### src/rtl/csr_access_unit_pkg.sv
// Shared types and constants for the Zicsr access unit: funct3 codes,
// FSM state encoding and a small operation-class helper.
package csr_access_unit_pkg;

   localparam logic [2:0] CSR_RW  = 3'b001;
   localparam logic [2:0] CSR_RS  = 3'b010;
   localparam logic [2:0] CSR_RC  = 3'b011;
   localparam logic [2:0] CSR_RWI = 3'b101;
   localparam logic [2:0] CSR_RSI = 3'b110;
   localparam logic [2:0] CSR_RCI = 3'b111;

   typedef enum logic [1:0] {
      S_IDLE  = 2'd0,
      S_READ  = 2'd1,
      S_WRITE = 2'd2
   } state_t;

   // funct3 000/100 sit in the SYSTEM opcode space but are not CSR ops
   function automatic logic is_csr_op(input logic [2:0] funct3);
      return funct3[1:0] != 2'b00;
   endfunction

endpackage

### src/rtl/csr_op_alu.sv
// Combinational read-modify-write datapath: selects the register or zimm
// operand and forms the new CSR value plus its write enable.
module csr_op_alu
   import csr_access_unit_pkg::*;
#(
   parameter int XLEN = 32
) (
   input  logic [2:0]      funct3,
   input  logic [XLEN-1:0] old_val,
   input  logic [XLEN-1:0] rs1_data,
   input  logic [4:0]      rs1_idx,
   output logic [XLEN-1:0] new_val,
   output logic            write_en
);

   logic [XLEN-1:0] src;

   always_comb begin
      src      = funct3[2] ? {{(XLEN-5){1'b0}}, rs1_idx} : rs1_data;
      new_val  = '0;
      write_en = 1'b0;
      // set/clear with rs1=x0 (or zimm=0) is a pure read and must not write
      case (funct3)
         CSR_RW, CSR_RWI: begin
            new_val  = src;
            write_en = 1'b1;
         end
         CSR_RS, CSR_RSI: begin
            new_val  = old_val | src;
            write_en = |rs1_idx;
         end
         CSR_RC, CSR_RCI: begin
            new_val  = old_val & ~src;
            write_en = |rs1_idx;
         end
         default: ;
      endcase
   end

endmodule

### src/rtl/csr_access_unit.sv
// Zicsr execution unit: IDLE -> READ -> WRITE sequence against a CSR file
// with a combinational read port. Optional checks under CSR_ACCESS_CHECK_EN.
module csr_access_unit
   import csr_access_unit_pkg::*;
#(
   parameter int XLEN   = 32,
   parameter int CSR_AW = 12
) (
   input  logic              i_clk,
   input  logic              i_rst_n,
   input  logic              i_valid,
   output logic              o_ready,
   input  logic [2:0]        i_funct3,
   input  logic [4:0]        i_rs1_idx,
   input  logic [XLEN-1:0]   i_rs1_data,
   input  logic [CSR_AW-1:0] i_csr_addr,
   input  logic [4:0]        i_rd_addr,
   output logic [CSR_AW-1:0] o_csr_addr,
   input  logic [XLEN-1:0]   i_csr_rdata,
   output logic              o_csr_we,
   output logic [XLEN-1:0]   o_csr_wdata,
   output logic              o_wb_valid,
   output logic [4:0]        o_wb_rd,
   output logic [XLEN-1:0]   o_wb_data,
   output logic              o_illegal
);

   state_t            state, state_nxt;
   logic [2:0]        funct3;
   logic [4:0]        rs1_idx, rd;
   logic [XLEN-1:0]   rs1_data, old_val, new_val, alu_new;
   logic [CSR_AW-1:0] addr;
   logic              write_en, alu_we, accept, illegal;

   assign accept = (state == S_IDLE) && i_valid;

   always_ff @(posedge i_clk or negedge i_rst_n) begin
      if (!i_rst_n) state <= S_IDLE;
      else          state <= state_nxt;
   end

   always_ff @(posedge i_clk or negedge i_rst_n) begin
      if (!i_rst_n) begin
         funct3   <= '0;
         rs1_idx  <= '0;
         rs1_data <= '0;
         addr     <= '0;
         rd       <= '0;
         old_val  <= '0;
         new_val  <= '0;
         write_en <= 1'b0;
      end else begin
         if (accept) begin
            funct3   <= i_funct3;
            rs1_idx  <= i_rs1_idx;
            rs1_data <= i_rs1_data;
            addr     <= i_csr_addr;
            rd       <= i_rd_addr;
         end
         if (state == S_READ) begin
            old_val  <= i_csr_rdata;
            new_val  <= alu_new;
            write_en <= alu_we;
         end
      end
   end

   csr_op_alu #(.XLEN(XLEN)) u_alu (
      .funct3   (funct3),
      .old_val  (i_csr_rdata),
      .rs1_data (rs1_data),
      .rs1_idx  (rs1_idx),
      .new_val  (alu_new),
      .write_en (alu_we)
   );

`ifdef CSR_ACCESS_CHECK_EN
   // top two address bits 2'b11 mark the read-only CSR space
   assign illegal = (state == S_WRITE) &&
                    (!is_csr_op(funct3) || (write_en && (addr[CSR_AW-1 -: 2] == 2'b11)));
`else
   assign illegal = 1'b0;
`endif

   assign o_illegal = illegal;

   always_comb begin
      state_nxt   = state;
      o_ready     = 1'b0;
      o_csr_addr  = '0;
      o_csr_we    = 1'b0;
      o_csr_wdata = '0;
      o_wb_valid  = 1'b0;
      o_wb_rd     = '0;
      o_wb_data   = '0;
      case (state)
         S_IDLE: begin
            o_ready = 1'b1;
            if (i_valid) state_nxt = S_READ;
         end
         S_READ: begin
            o_csr_addr = addr;
            state_nxt  = S_WRITE;
         end
         S_WRITE: begin
            o_csr_addr  = addr;
            o_csr_we    = write_en && !illegal;
            o_csr_wdata = new_val;
            o_wb_valid  = is_csr_op(funct3) && (rd != 5'd0) && !illegal;
            o_wb_rd     = rd;
            o_wb_data   = old_val;
            state_nxt   = S_IDLE;
         end
         default: state_nxt = S_IDLE;
      endcase
   end

endmodule

### config.mk
export PLATFORM = ihp-sg13g2
export DESIGN_NAME = csr_access_unit
export DESIGN_NICKNAME = d
export VERILOG_FILES = /design/src/rtl/csr_access_unit_pkg.sv /design/src/rtl/csr_op_alu.sv /design/src/rtl/csr_access_unit.sv
export SDC_FILE = /design/constraint.sdc
export NUM_CORES = 1
export LEC_CHECK = 0
export BUFFER_PORTS_ARGS = -buffer_cell sg13g2_buf_2
export CAP_MARGIN = 10
export CORE_MARGIN = 20
export CORE_UTILIZATION = 48
export DETAILED_ROUTE_END_ITERATION = 6
export GPL_ROUTABILITY_DRIVEN = 0
export MAX_ROUTING_LAYER = Metal4
export PLACE_DENSITY = 0.75
export SKIP_LAST_GASP = 1
export SYNTH_ARGS = -nofsm -noshare
export SYNTH_HDL_FRONTEND = slang
export SYNTH_SLANG_ARGS = --single-unit
### constraint.sdc
create_clock -name i_clk -period 0.93 [get_ports i_clk]
set_input_delay 0.279 -clock i_clk [delete_from_list [all_inputs] [get_ports i_clk]]
set_output_delay 0.279 -clock i_clk [all_outputs]
set_load 0.05 [all_outputs]
# --- Word level (Yosys, flattened, before mapping) ---
# Index checks and enable logic that the tools add are counted.
classes:
  add_sub_neg: 0
  n_mul: 0
  n_div: 0
  magnitude_cmp: 0
  eq_ne: 9
  shift: 0
  n_mux: 12
  n_bitwise: 3
  n_reduce_logical: 11
op_table:
  columns: ["cell", "n"]
  rows:
  - ["2-to-1 mux 32 bit", 3]
  - ["one-hot mux 32 bit (3 select lines)", 1]
  - ["AND 32 bit", 1]
  - ["NOT 32 bit", 1]
  - ["OR 32 bit", 1]
  - ["2-to-1 mux 12 bit", 1]
  - ["== test 3 bit (second input constant)", 3]
  - ["OR reduction 2 bit", 4]
  - ["== test 3 x 2 -> 1 bit (second input constant)", 2]
  - ["2-to-1 mux 5 bit", 1]
  - ["nonzero test 5 bit", 1]
  - ["OR reduction 5 bit", 1]
  - ["one-hot mux 2 bit (2 select lines)", 1]
  - ["OR reduction 4 bit", 1]
  - ["== test 3 x 1 -> 1 bit (second input constant)", 1]
  - ["2-to-1 mux 1 bit", 3]
  - ["== test 2 x 1 -> 1 bit (second input constant)", 1]
  - ["== test 2 bit (second input constant)", 1]
  - ["logical AND 1 bit", 2]
  - ["zero test 2 bit", 1]
  - ["2-to-1 mux 2 bit", 1]
  - ["inequality test 2 bit (second input constant)", 1]
  - ["one-hot mux 1 bit (2 select lines)", 1]
  - ["nonzero test 2 bit", 1]
totals:
  regBits: 124
  latchBits: 0
  ram_bits: 0
  mem_bits_ro: 0
  in_bits: 92
  elab_cells: 44
  memories: 0

# --- Longest topological paths before layout ---
# Gate-level depths: netlist of the first run.
depth:
  depth_word: 4
  mapped_depth: 6
  mapped_depth_nobuf: 4

# --- Hierarchy ---
# From an unflattened synthesis of the first run, not the netlist that was laid out.
unflattened:
  cells_unflattened: 473
  area_unflattened_um2: 10819.3
modules_own_cells:
  columns: ["mod", "n_inst", "cells_per_inst", "area_each_um2", "seq_area_each_um2"]
  rows:
  - ["csr_access_unit", 1, 362, 9424.0, 6074.6]
  - ["csr_op_alu", 1, 111, 1395.3, 0.0]

# --- Worst setup path before layout of the first run ---
# Ideal clock, no wire load.
synth_timing:
  path_kind: "reg-to-output"
  start: "reg funct3[1]"
  end: "out o_wb_valid"
  arrival_time_ns: 0.854
  path_slack_ns: -0.203
  stages_incl_launch_ff: 6
  cell_sequence: "dfrbpq_1 buf_8 buf_2 nor2_1 nand2b_1 a21oi_1"
synth_between:
  elab_chain_cells: 3
synth_lines:
  columns: ["item", "line", "text"]
  rows:
  - ["from (decl)", "csr_access_unit.sv:29", "logic [2:0] funct3;"]
  - ["from (signal assigned)", "csr_access_unit.sv:54", "funct3 <= i_funct3;"]
  - ["nonzero test 2 bit", "csr_access_unit_pkg.sv:20", "return funct3[1:0] != 2'b00;"]
  - ["logical AND 1 bit", "csr_access_unit.sv:109", "o_wb_valid = is_csr_op(funct3) && (rd != 5'd0) && !illegal;"]
  - ["2-to-1 mux 1 bit", "csr_access_unit.sv:96", "case (state)"]
  - ["to (decl)", "csr_access_unit.sv:22", "output logic o_wb_valid,"]
# No other way between the ends.

# --- Final worst setup path of the first run ---
layout_timing:
  start: "reg state[1]"
  end: "out o_csr_wdata[31]"
layout_between:
  elab_chain_cells: 2
layout_lines:
  columns: ["item", "line", "text"]
  rows:
  - ["from (decl)", "csr_access_unit.sv:28", "state_t state, state_nxt;"]
  - ["from (signal assigned)", "csr_access_unit.sv:39", "else state <= state_nxt;"]
  - ["== test 2 bit", "csr_access_unit.sv:96", null]
  - ["2-to-1 mux 32 bit", "csr_access_unit.sv:96", null]
  - ["to (decl)", "csr_access_unit.sv:21", "output logic [XLEN-1:0] o_csr_wdata,"]
# No other way between the ends.

==> results of run 1 <==
[registers in the layout (all words and copies together), names as in the netlist]
| name | cells |
|---|---|
| new_val | 32 |
| old_val | 32 |
| rs1_data | 32 |
| addr | 12 |
| rd | 5 |
| rs1_idx | 5 |
| funct3 | 3 |
| state | 2 |
| write_en | 1 |
[cell families after synthesis]
kind of cell              count (synthesis)
and+or+nand+nor                         205
DFF                                     124
muxes                                   117
buffers and inverters                    42
AOI/OAI and AO/OA                        34
xor gates and xnor gates                  1
other                                     1
[worst max-delay path by stage]
stage | from | end | slack (ps) | cells past startpoint
6_report | state[1] | o_csr_wdata[31] | -560 | 7
5_1_grt | state[1] | o_wb_rd[0] | -620 | 7
4_1_cts | state[1] | o_wb_data[15] | -560 | 6
3_5_place_dp | state[1] | o_wb_data[18] | -490 | 7
3_3_place_gp | state[1] | o_wb_valid | -190 | 6
2_1_floorplan | state[1] | o_csr_addr[10] | -80 | 5
[power by group]
| part | internal [mW] | switching [mW] |
|---|---|---|
| Combinational | 3.78 | 2.63 |
| Sequential | 9.53 | 0.727 |
| Clock | 5.10 | 2.05 |
[layer usage]
| layer | wire (um) | up-vias | global-route usage (%) | part of all wire (%) |
|---|---|---|---|---|
| Metal5 | 0 | - | - | 0 |
| Metal4 | 1250 | 0 | 0.0245 | 4.3 |
| Metal3 | 11200 | 161 | 14.6 | 39 |
| Metal2 | 16300 | 2406 | 27.0 | 57 |
| Metal1 | - | 2514 | - | - |
[per-stage QoR]
step	setup slack, ps	util, %	TNS, ps	hold WS [ps]	std cells
after floorplan	-80.3	-	-2360	261	524
after global placement	-188	59.7	-15450	271	758
after detailed placement	-493	59.8	-34170	275	761
after CTS	-557	75.5	-50550	75.1	828
after global routing	-621	80.3	-72300	77.4	846
final	-561	80.3	-58440	101	846
[cell usage in the layout, fill, tap and decap left out, drive strengths merged]
cell type / instances
nand2: 60
or3: 5
nor2: 2
nand2b: 37
buf: 357
o21ai: 27
and4: 5
a21oi: 2
nor2b: 2
a221oi: 5
tielo: 1
nor4: 2
dfrbpq: 124
mux2: 117
inv: 7
and2: 92
xnor2: 1
[repair_timing]
| action | 4_1_cts | 5_1_grt |
|---|---|---|
| pin swaps | 8 | 32 |
| gates resized for setup | 237 | 82 |
| endpoints found under the hold margin | 0 | 0 |
| setup buffers | 14 | 21 |
| setup endpoints to repair | 181 | 204 |
[area by class of cell]
type / count / area (um^2) / area share (%)
sequential: 124 / 6080 / 34.0
timing repair buffer: 308 / 5740 / 32.1
multi-input combinational: 357 / 4490 / 25.1
clock buffer: 49 / 1500 / 8.40
inverter: 3 / 50.8 / 0.284
clock inverter: 4 / 21.8 / 0.122
tie: 1 / 7.26 / 0.0405
[cell usage after synthesis]
cell type	instances	area, um^2
a21oi_1	2	18.1
a221oi_1	5	72.6
and2_1	92	835
and4_1	5	72.6
buf_1	1	7.26
buf_16	3	136
buf_2	11	99.8
buf_4	17	247
buf_8	7	165
dfrbpq_1	124	6070
inv_1	2	10.9
inv_2	1	7.26
mux2_1	117	2120
nand2_1	59	428
nand2_2	1	10.9
nand2b_1	35	318
nand2b_2	2	29.0
nor2_1	1	7.26
nor2_2	1	10.9
nor2b_1	1	9.07
nor2b_2	1	12.7
nor4_1	2	21.8
o21ai_1	27	245
or3_1	5	63.5
tielo	1	7.26
xnor2_1	1	14.5
==> key figures, run 1 <==
Synth
  – Synth Register Bits: 124
  – Largest family of logic cells by synthesized area: multiplexers
  – Yosys warns: 1
  – Xor/xnor share of the synthesized area: 0.131%
  – Post-synthesis compound-gate area fraction: 3.04%
  – Mapped Nets: 616
  – Synthesized instance count: 524
  – Post-synthesis simple-gate area fraction: 16.5%
  – Avg Inst Size Synth: 21.1 um^2
  – Yosys cell types: 26
  – Seq/Total Area, Yosys: 55.0%
  – Synth Cell Area: 11000 um^2
  – Multiplexer share of the synthesized area: 19.2%

Floorplan
  – Die X: 192 um
  – Tap cells: 0
  – Initial Utilization: 49.6%
  – Row count: 39
  – Die ar.: 36700 um^2
  – # IOs: 177
  – Die Y: 192 um
  – Core area: 22300 um^2

Finish
  – Fill count: 693
  – Nets@finish: 936
  – Final design instance area without fill: 17900 um^2
  – Proportion of layout cells with a drive suffix above 1: 50.5%
  – Antenna fix cells: 0
  – Area grow syn2layout: 62.1%

Critical path
  – Crit start category: flop
  – R2R depth: 10
  – CP delay by family, top: buffers and inverters
  – Worst path buffer plus inverter count: 5
  – R2r endpoint: new_val[25]
  – CP max-delay cell: dfrbpq_1
  – Slowest Stage Delay on Critical Path: 180 ps
  – Crit Path Max Fanout: 8
  – Worst Setup End Kind: output port
  – Reg2Reg Setup Slack: -190 ps
  – Critical Path RT: 650 ps
  – R2r startpoint: state[1]
  – Critical path arrival: 1210 ps
  – Kind of critical path: reg2out
  – Crit path cell chain: nor2b_2 > buf_8 > buf_16 > buf_16 > buf_16 > and2_2 > buf_8
  – Most used cell, CP: buf_16

Run status
  – Failing checks: fanout limit, setup timing
  – Run status: finished, violations left

Run
  – Max cap viols: 0

Worst hold path
  – HP Class: in2reg
  – Hold depth: 2
  – HP Start: i_rs1_data[6]
  – WHS Endpoint: rs1_data[6]

Clock network
  – Clock tree from TritonCTS: done
  – H-Tree Level Count: 5
  – CTS Hold Bufs: 0
  – Clock transition at path regs: 20 ps
  – CTS buffer count: 49
  – Sink Count: 124
  – CTS max path bufs: 3
  – Clock root buffer: buf_8
  – Worst skew pair latency: 370 ps

Timing
  – RSZ-0062 raised after global routing: true
  – Post-route minimum period: 1490 ps
  – Max-fanout violation count: 1
  – Slew HR: 89.5%
  – Fin. max-slew vios: 0
  – Final worst path period share: 160%
  – Worst Setup Slack, final: -561 ps
  – Max Freq: 671 MHz
  – Final Skew: 9.81 ps
  – Final hold viol count: 0
  – Least-Margin Pin Slew: 264 ps
  – Setup Viol. Count Final: 208

Drt
  – Initial DRC count: 327
  – Average routed wire per standard cell: 34.0 um
  – DRC Markers: 0
  – Routed Antenna Nets: 0
  – Vias: 5081
  – Drt total wl: 28700 um
  – Via density: 6.01
  – Drt pass-1 iters: 4

Global routing
  – First-pass GRT wire length: 40800 um
  – Largest net degree at the start of global routing: 17
  – GRT overflow: 0
  – Vias in the first global route: 5310
  – Initial antenna violation count: 0
  – Total track usage: 13.9%

Pwr
  – Peak VDD IR: 12.3 mV
  – Pwr per Cell Area: 1330 nW/um^2
  – Leak: 542 nW
  – Post-layout total power: 23.8 mW

Placed design
  – Dpl cell area: 13300 um^2
  – Detailed placement HPWL: 18700 um
  – I/O Buffers: 175
Power figures use the tool's default switching activity.
==> inputs of run 2 (changes only) <==
--- a/config.mk
+++ b/config.mk
@@ -5,14 +5,16 @@
 export SDC_FILE = /design/constraint.sdc
 export NUM_CORES = 1
 export LEC_CHECK = 0
-export BUFFER_PORTS_ARGS = -buffer_cell sg13g2_buf_2
+export ABC_CLOCK_PERIOD_IN_PS = 930
 export CAP_MARGIN = 10
 export CORE_MARGIN = 20
-export CORE_UTILIZATION = 48
+export CORE_UTILIZATION = 57
+export CTS_BUF_LIST = sg13g2_buf_4 sg13g2_buf_8
 export DETAILED_ROUTE_END_ITERATION = 6
+export DONT_BUFFER_PORTS = 1
 export GPL_ROUTABILITY_DRIVEN = 0
 export MAX_ROUTING_LAYER = Metal4
-export PLACE_DENSITY = 0.75
+export PLACE_DENSITY = 0.76
 export SKIP_LAST_GASP = 1
 export SYNTH_ARGS = -nofsm -noshare
 export SYNTH_HDL_FRONTEND = slang
==> run 2 against run 1 <==
Net effect:
- the flow still finishes with violations (fanout limit, setup timing)
- clock power decreased by 21%
- wire length decreased by 23%
- critical path depth decreased by 1
- largest cell class unchanged
==> key figures, run 2 (synthesis results as in run 1) <==
Run status
  – Run status: finished, violations left
  – Failing checks: fanout limit, setup timing

Finish
  – Finished Core Util: 72.6% (-7.7 points)
  – Nets@finish: 724 (-23%)
  – Commonest non-fill, non-tap cell in the layout: dfrbpq_1
  – Multi-input logic area: 4460 um^2 (-0.69%)
  – Most frequent cells in the layout: dfrbpq_1 (122), mux2_1 (117), buf_8 (84), and2_2 (82), nand2_1 (56)
  – Area grow syn2layout: 24.1%
  – Antenna fix cells: 0 (unchanged)
  – Top flop regs: new_val x32, old_val x32, rs1_data x32
  – Proportion of layout cells with a drive suffix above 1: 33.4% (-17 points)
  – Final design instance area without fill: 13700 um^2 (-23%)
  – Sequential standard cell area: 6080 um^2 (about the same)
  – Fill count: 777 (+12%)

Clock network
  – Clock transition at path regs: 20 ps (about the same)
  – Sink Count: 124 (unchanged)
  – CTS Hold Bufs: 0 (unchanged)
  – Clock root buffer: buf_8
  – Clock tree from TritonCTS: done
  – CTS buffer count: 49 (unchanged)
  – H-Tree Level Count: 5 (unchanged)
  – CTS max path bufs: 3 (unchanged)
  – Worst skew pair latency: 300 ps (-70 ps)

Drt
  – Drt total wl: 22000 um (-23%)
  – Wire length on Metal3: 9200 um (-18%)
  – Detail Route Metal4 WL: 230 um (-82%)
  – DRC Markers: 0 (unchanged)
  – Average routed wire per standard cell: 34.7 um (+2.3%)
  – Vias: 3979 (-22%)
  – Initial DRC count: 227 (-31%)
  – Metal2 WL: 12600 um (-23%)
  – Drt pass-1 iters: 4 (unchanged)
  – Routed Antenna Nets: 0 (unchanged)
  – Via density: 6.28 (+4.5%)

Critical path
  – Crit Path Max Fanout: 8 (unchanged)
  – Worst Setup End Kind: output port
  – Critical path arrival: 1110 ps (-100 ps)
  – Critical Path RT: 650 ps (about the same)
  – Reg2Reg Setup Slack: -160 ps (+30 ps)
  – Crit start category: flop
  – Kind of critical path: reg2out

Pwr
  – Switching power: 4.58 mW (-15%)
  – Leak: 468 nW (-14%)
  – Sw frac: 22.4% (-0.33 points)
  – Post-layout total power: 20.5 mW (-14%)
  – Flop pwr share: 49.8% (+6.7 points)
  – Clk pwr share: 27.6% (-2.4 points)
  – Pwr per Cell Area: 1490 nW/um^2 (+12%)
  – Combinational power share: 22.6% (-4.3 points)
  – Peak VDD IR: 35.7 mV (+190%)
  – Internal power: 15.9 mW (-14%)

Run
  – Max cap viols: 0 (unchanged)

Global routing
  – First-pass GRT wire length: 32000 um (-21%)
  – Metal2 usage: 23.8% (-3.2 points)
  – GR Util Metal4: 0% (-0.025 points)
  – Vias in the first global route: 4247 (-20%)
  – GRT overflow: 0 (unchanged)
  – Largest net degree at the start of global routing: 125 (+108)
  – Total track usage: 12.6% (-1.3 points)
  – Gr busiest metal: Metal2
  – GRT Metal3 Usage: 13.7% (-0.89 points)
  – Initial antenna violation count: 0 (unchanged)

Floorplan
  – Die ar.: 32100 um^2 (-13%)
  – Row count: 36 (-7.7%)
  – Die X: 179 um (-6.5%)
  – # IOs: 177 (unchanged)
  – Die Y: 179 um (-6.5%)
  – Tap cells: 0 (unchanged)
  – Core area: 18900 um^2 (-15%)
  – Initial Utilization: 58.5% (+9.0 points)

Timing
  – Final hold viol count: 0 (unchanged)
  – Setup Viol. Count Final: 175 (-16%)
  – Final Skew: 4.25 ps (-5.56 ps)
  – Post-Route Setup TNS: -43420 ps (+15020 ps)
  – Hold Worst Slack: 88.0 ps (-12.7 ps)
  – Max Freq: 719 MHz (+7.2%)
  – Least-Margin Pin Slew: 219 ps (-45.6 ps)
  – Max-fanout violation count: 1 (unchanged)
  – Final worst path period share: 150% (-11 points)
  – Worst Setup Slack, final: -461 ps (+101 ps)
  – Post-route minimum period: 1390 ps (-101 ps)
  – RSZ-0062 raised after global routing: true
  – Slew HR: 91.3% (+1.8 points)
  – Fin. max-slew vios: 0 (unchanged)

Placed design
  – I/O Buffers: 0 (-100%)
  – Dpl cell area: 11400 um^2 (-14%)
  – Detailed placement HPWL: 16000 um (-15%)

Worst hold path
  – HP Class: in2async
==> run 2: metal layers <==
layer | vias up | share of wire [%]
Metal1 | 2077 | -
Metal2 | 1845 | 57
Metal3 | 57 | 42
Metal4 | 0 | 1.0
Metal5 | - | 0
==> run 2: layout make-up <==
| type | count | share of cell area [%] |
|---|---|---|
| Sequential cell | 124 | 44.3 |
| Multi-Input combinational cell | 357 | 32.6 |
| Timing Repair Buffer | 96 | 14.2 |
| Clock buffer | 49 | 8.43 |
| Inverter | 3 | 0.212 |
| Clock inverter | 4 | 0.159 |
| Tie cell | 1 | 0.0530 |
==> run 2: worst paths after layout <==
check | from | end | cells after the start
worst max-delay path | state[1] | o_wb_data[31] | 6
worst min-delay path | i_rst_n | rs1_data[1] | 0
worst max register to register | state[1] | addr[0] | 8
worst min register to register | new_val[18] | new_val[18] | 2
max in group asynchronous | i_rst_n | rs1_data[16] | 0
min in group i_clk | i_rs1_data[24] | rs1_data[24] | 1
==> run 2: metrics by stage <==
step / instances / worst slack (ps)
after floorplan: 524 / -80.3
after global placement: 557 / -139
after global routing: 634 / -522
final: 634 / -461
after CTS: 620 / -462
after detailed placement: 557 / -183
==> run 2: critical path: stages (launching register included) <==
cell and delay (ps):
dfrbpq_1 180, nor2b_2 140, buf_8 110, buf_16 80, buf_16 70, buf_16 60
and2_2 180
==> run 2: timing repair <==
| action | 4_1_cts | 5_1_grt |
|---|---|---|
| pin swaps | 6 | 18 |
| setup endpoints to repair | 153 | 204 |
| resized for setup | 43 | 66 |
| setup buffers | 11 | 16 |
==> run 2: power by group through the flow <==
stage	Sequential (mW)	Combinational (mW)	Clock, mW
finish	10.2	4.63	5.65
global route	10.3	4.95	5.97
CTS	10.2	4.29	5.67
detailed placement	10.2	4.01	0
global placement	10.2	3.90	0
floorplan	9.96	3.42	0
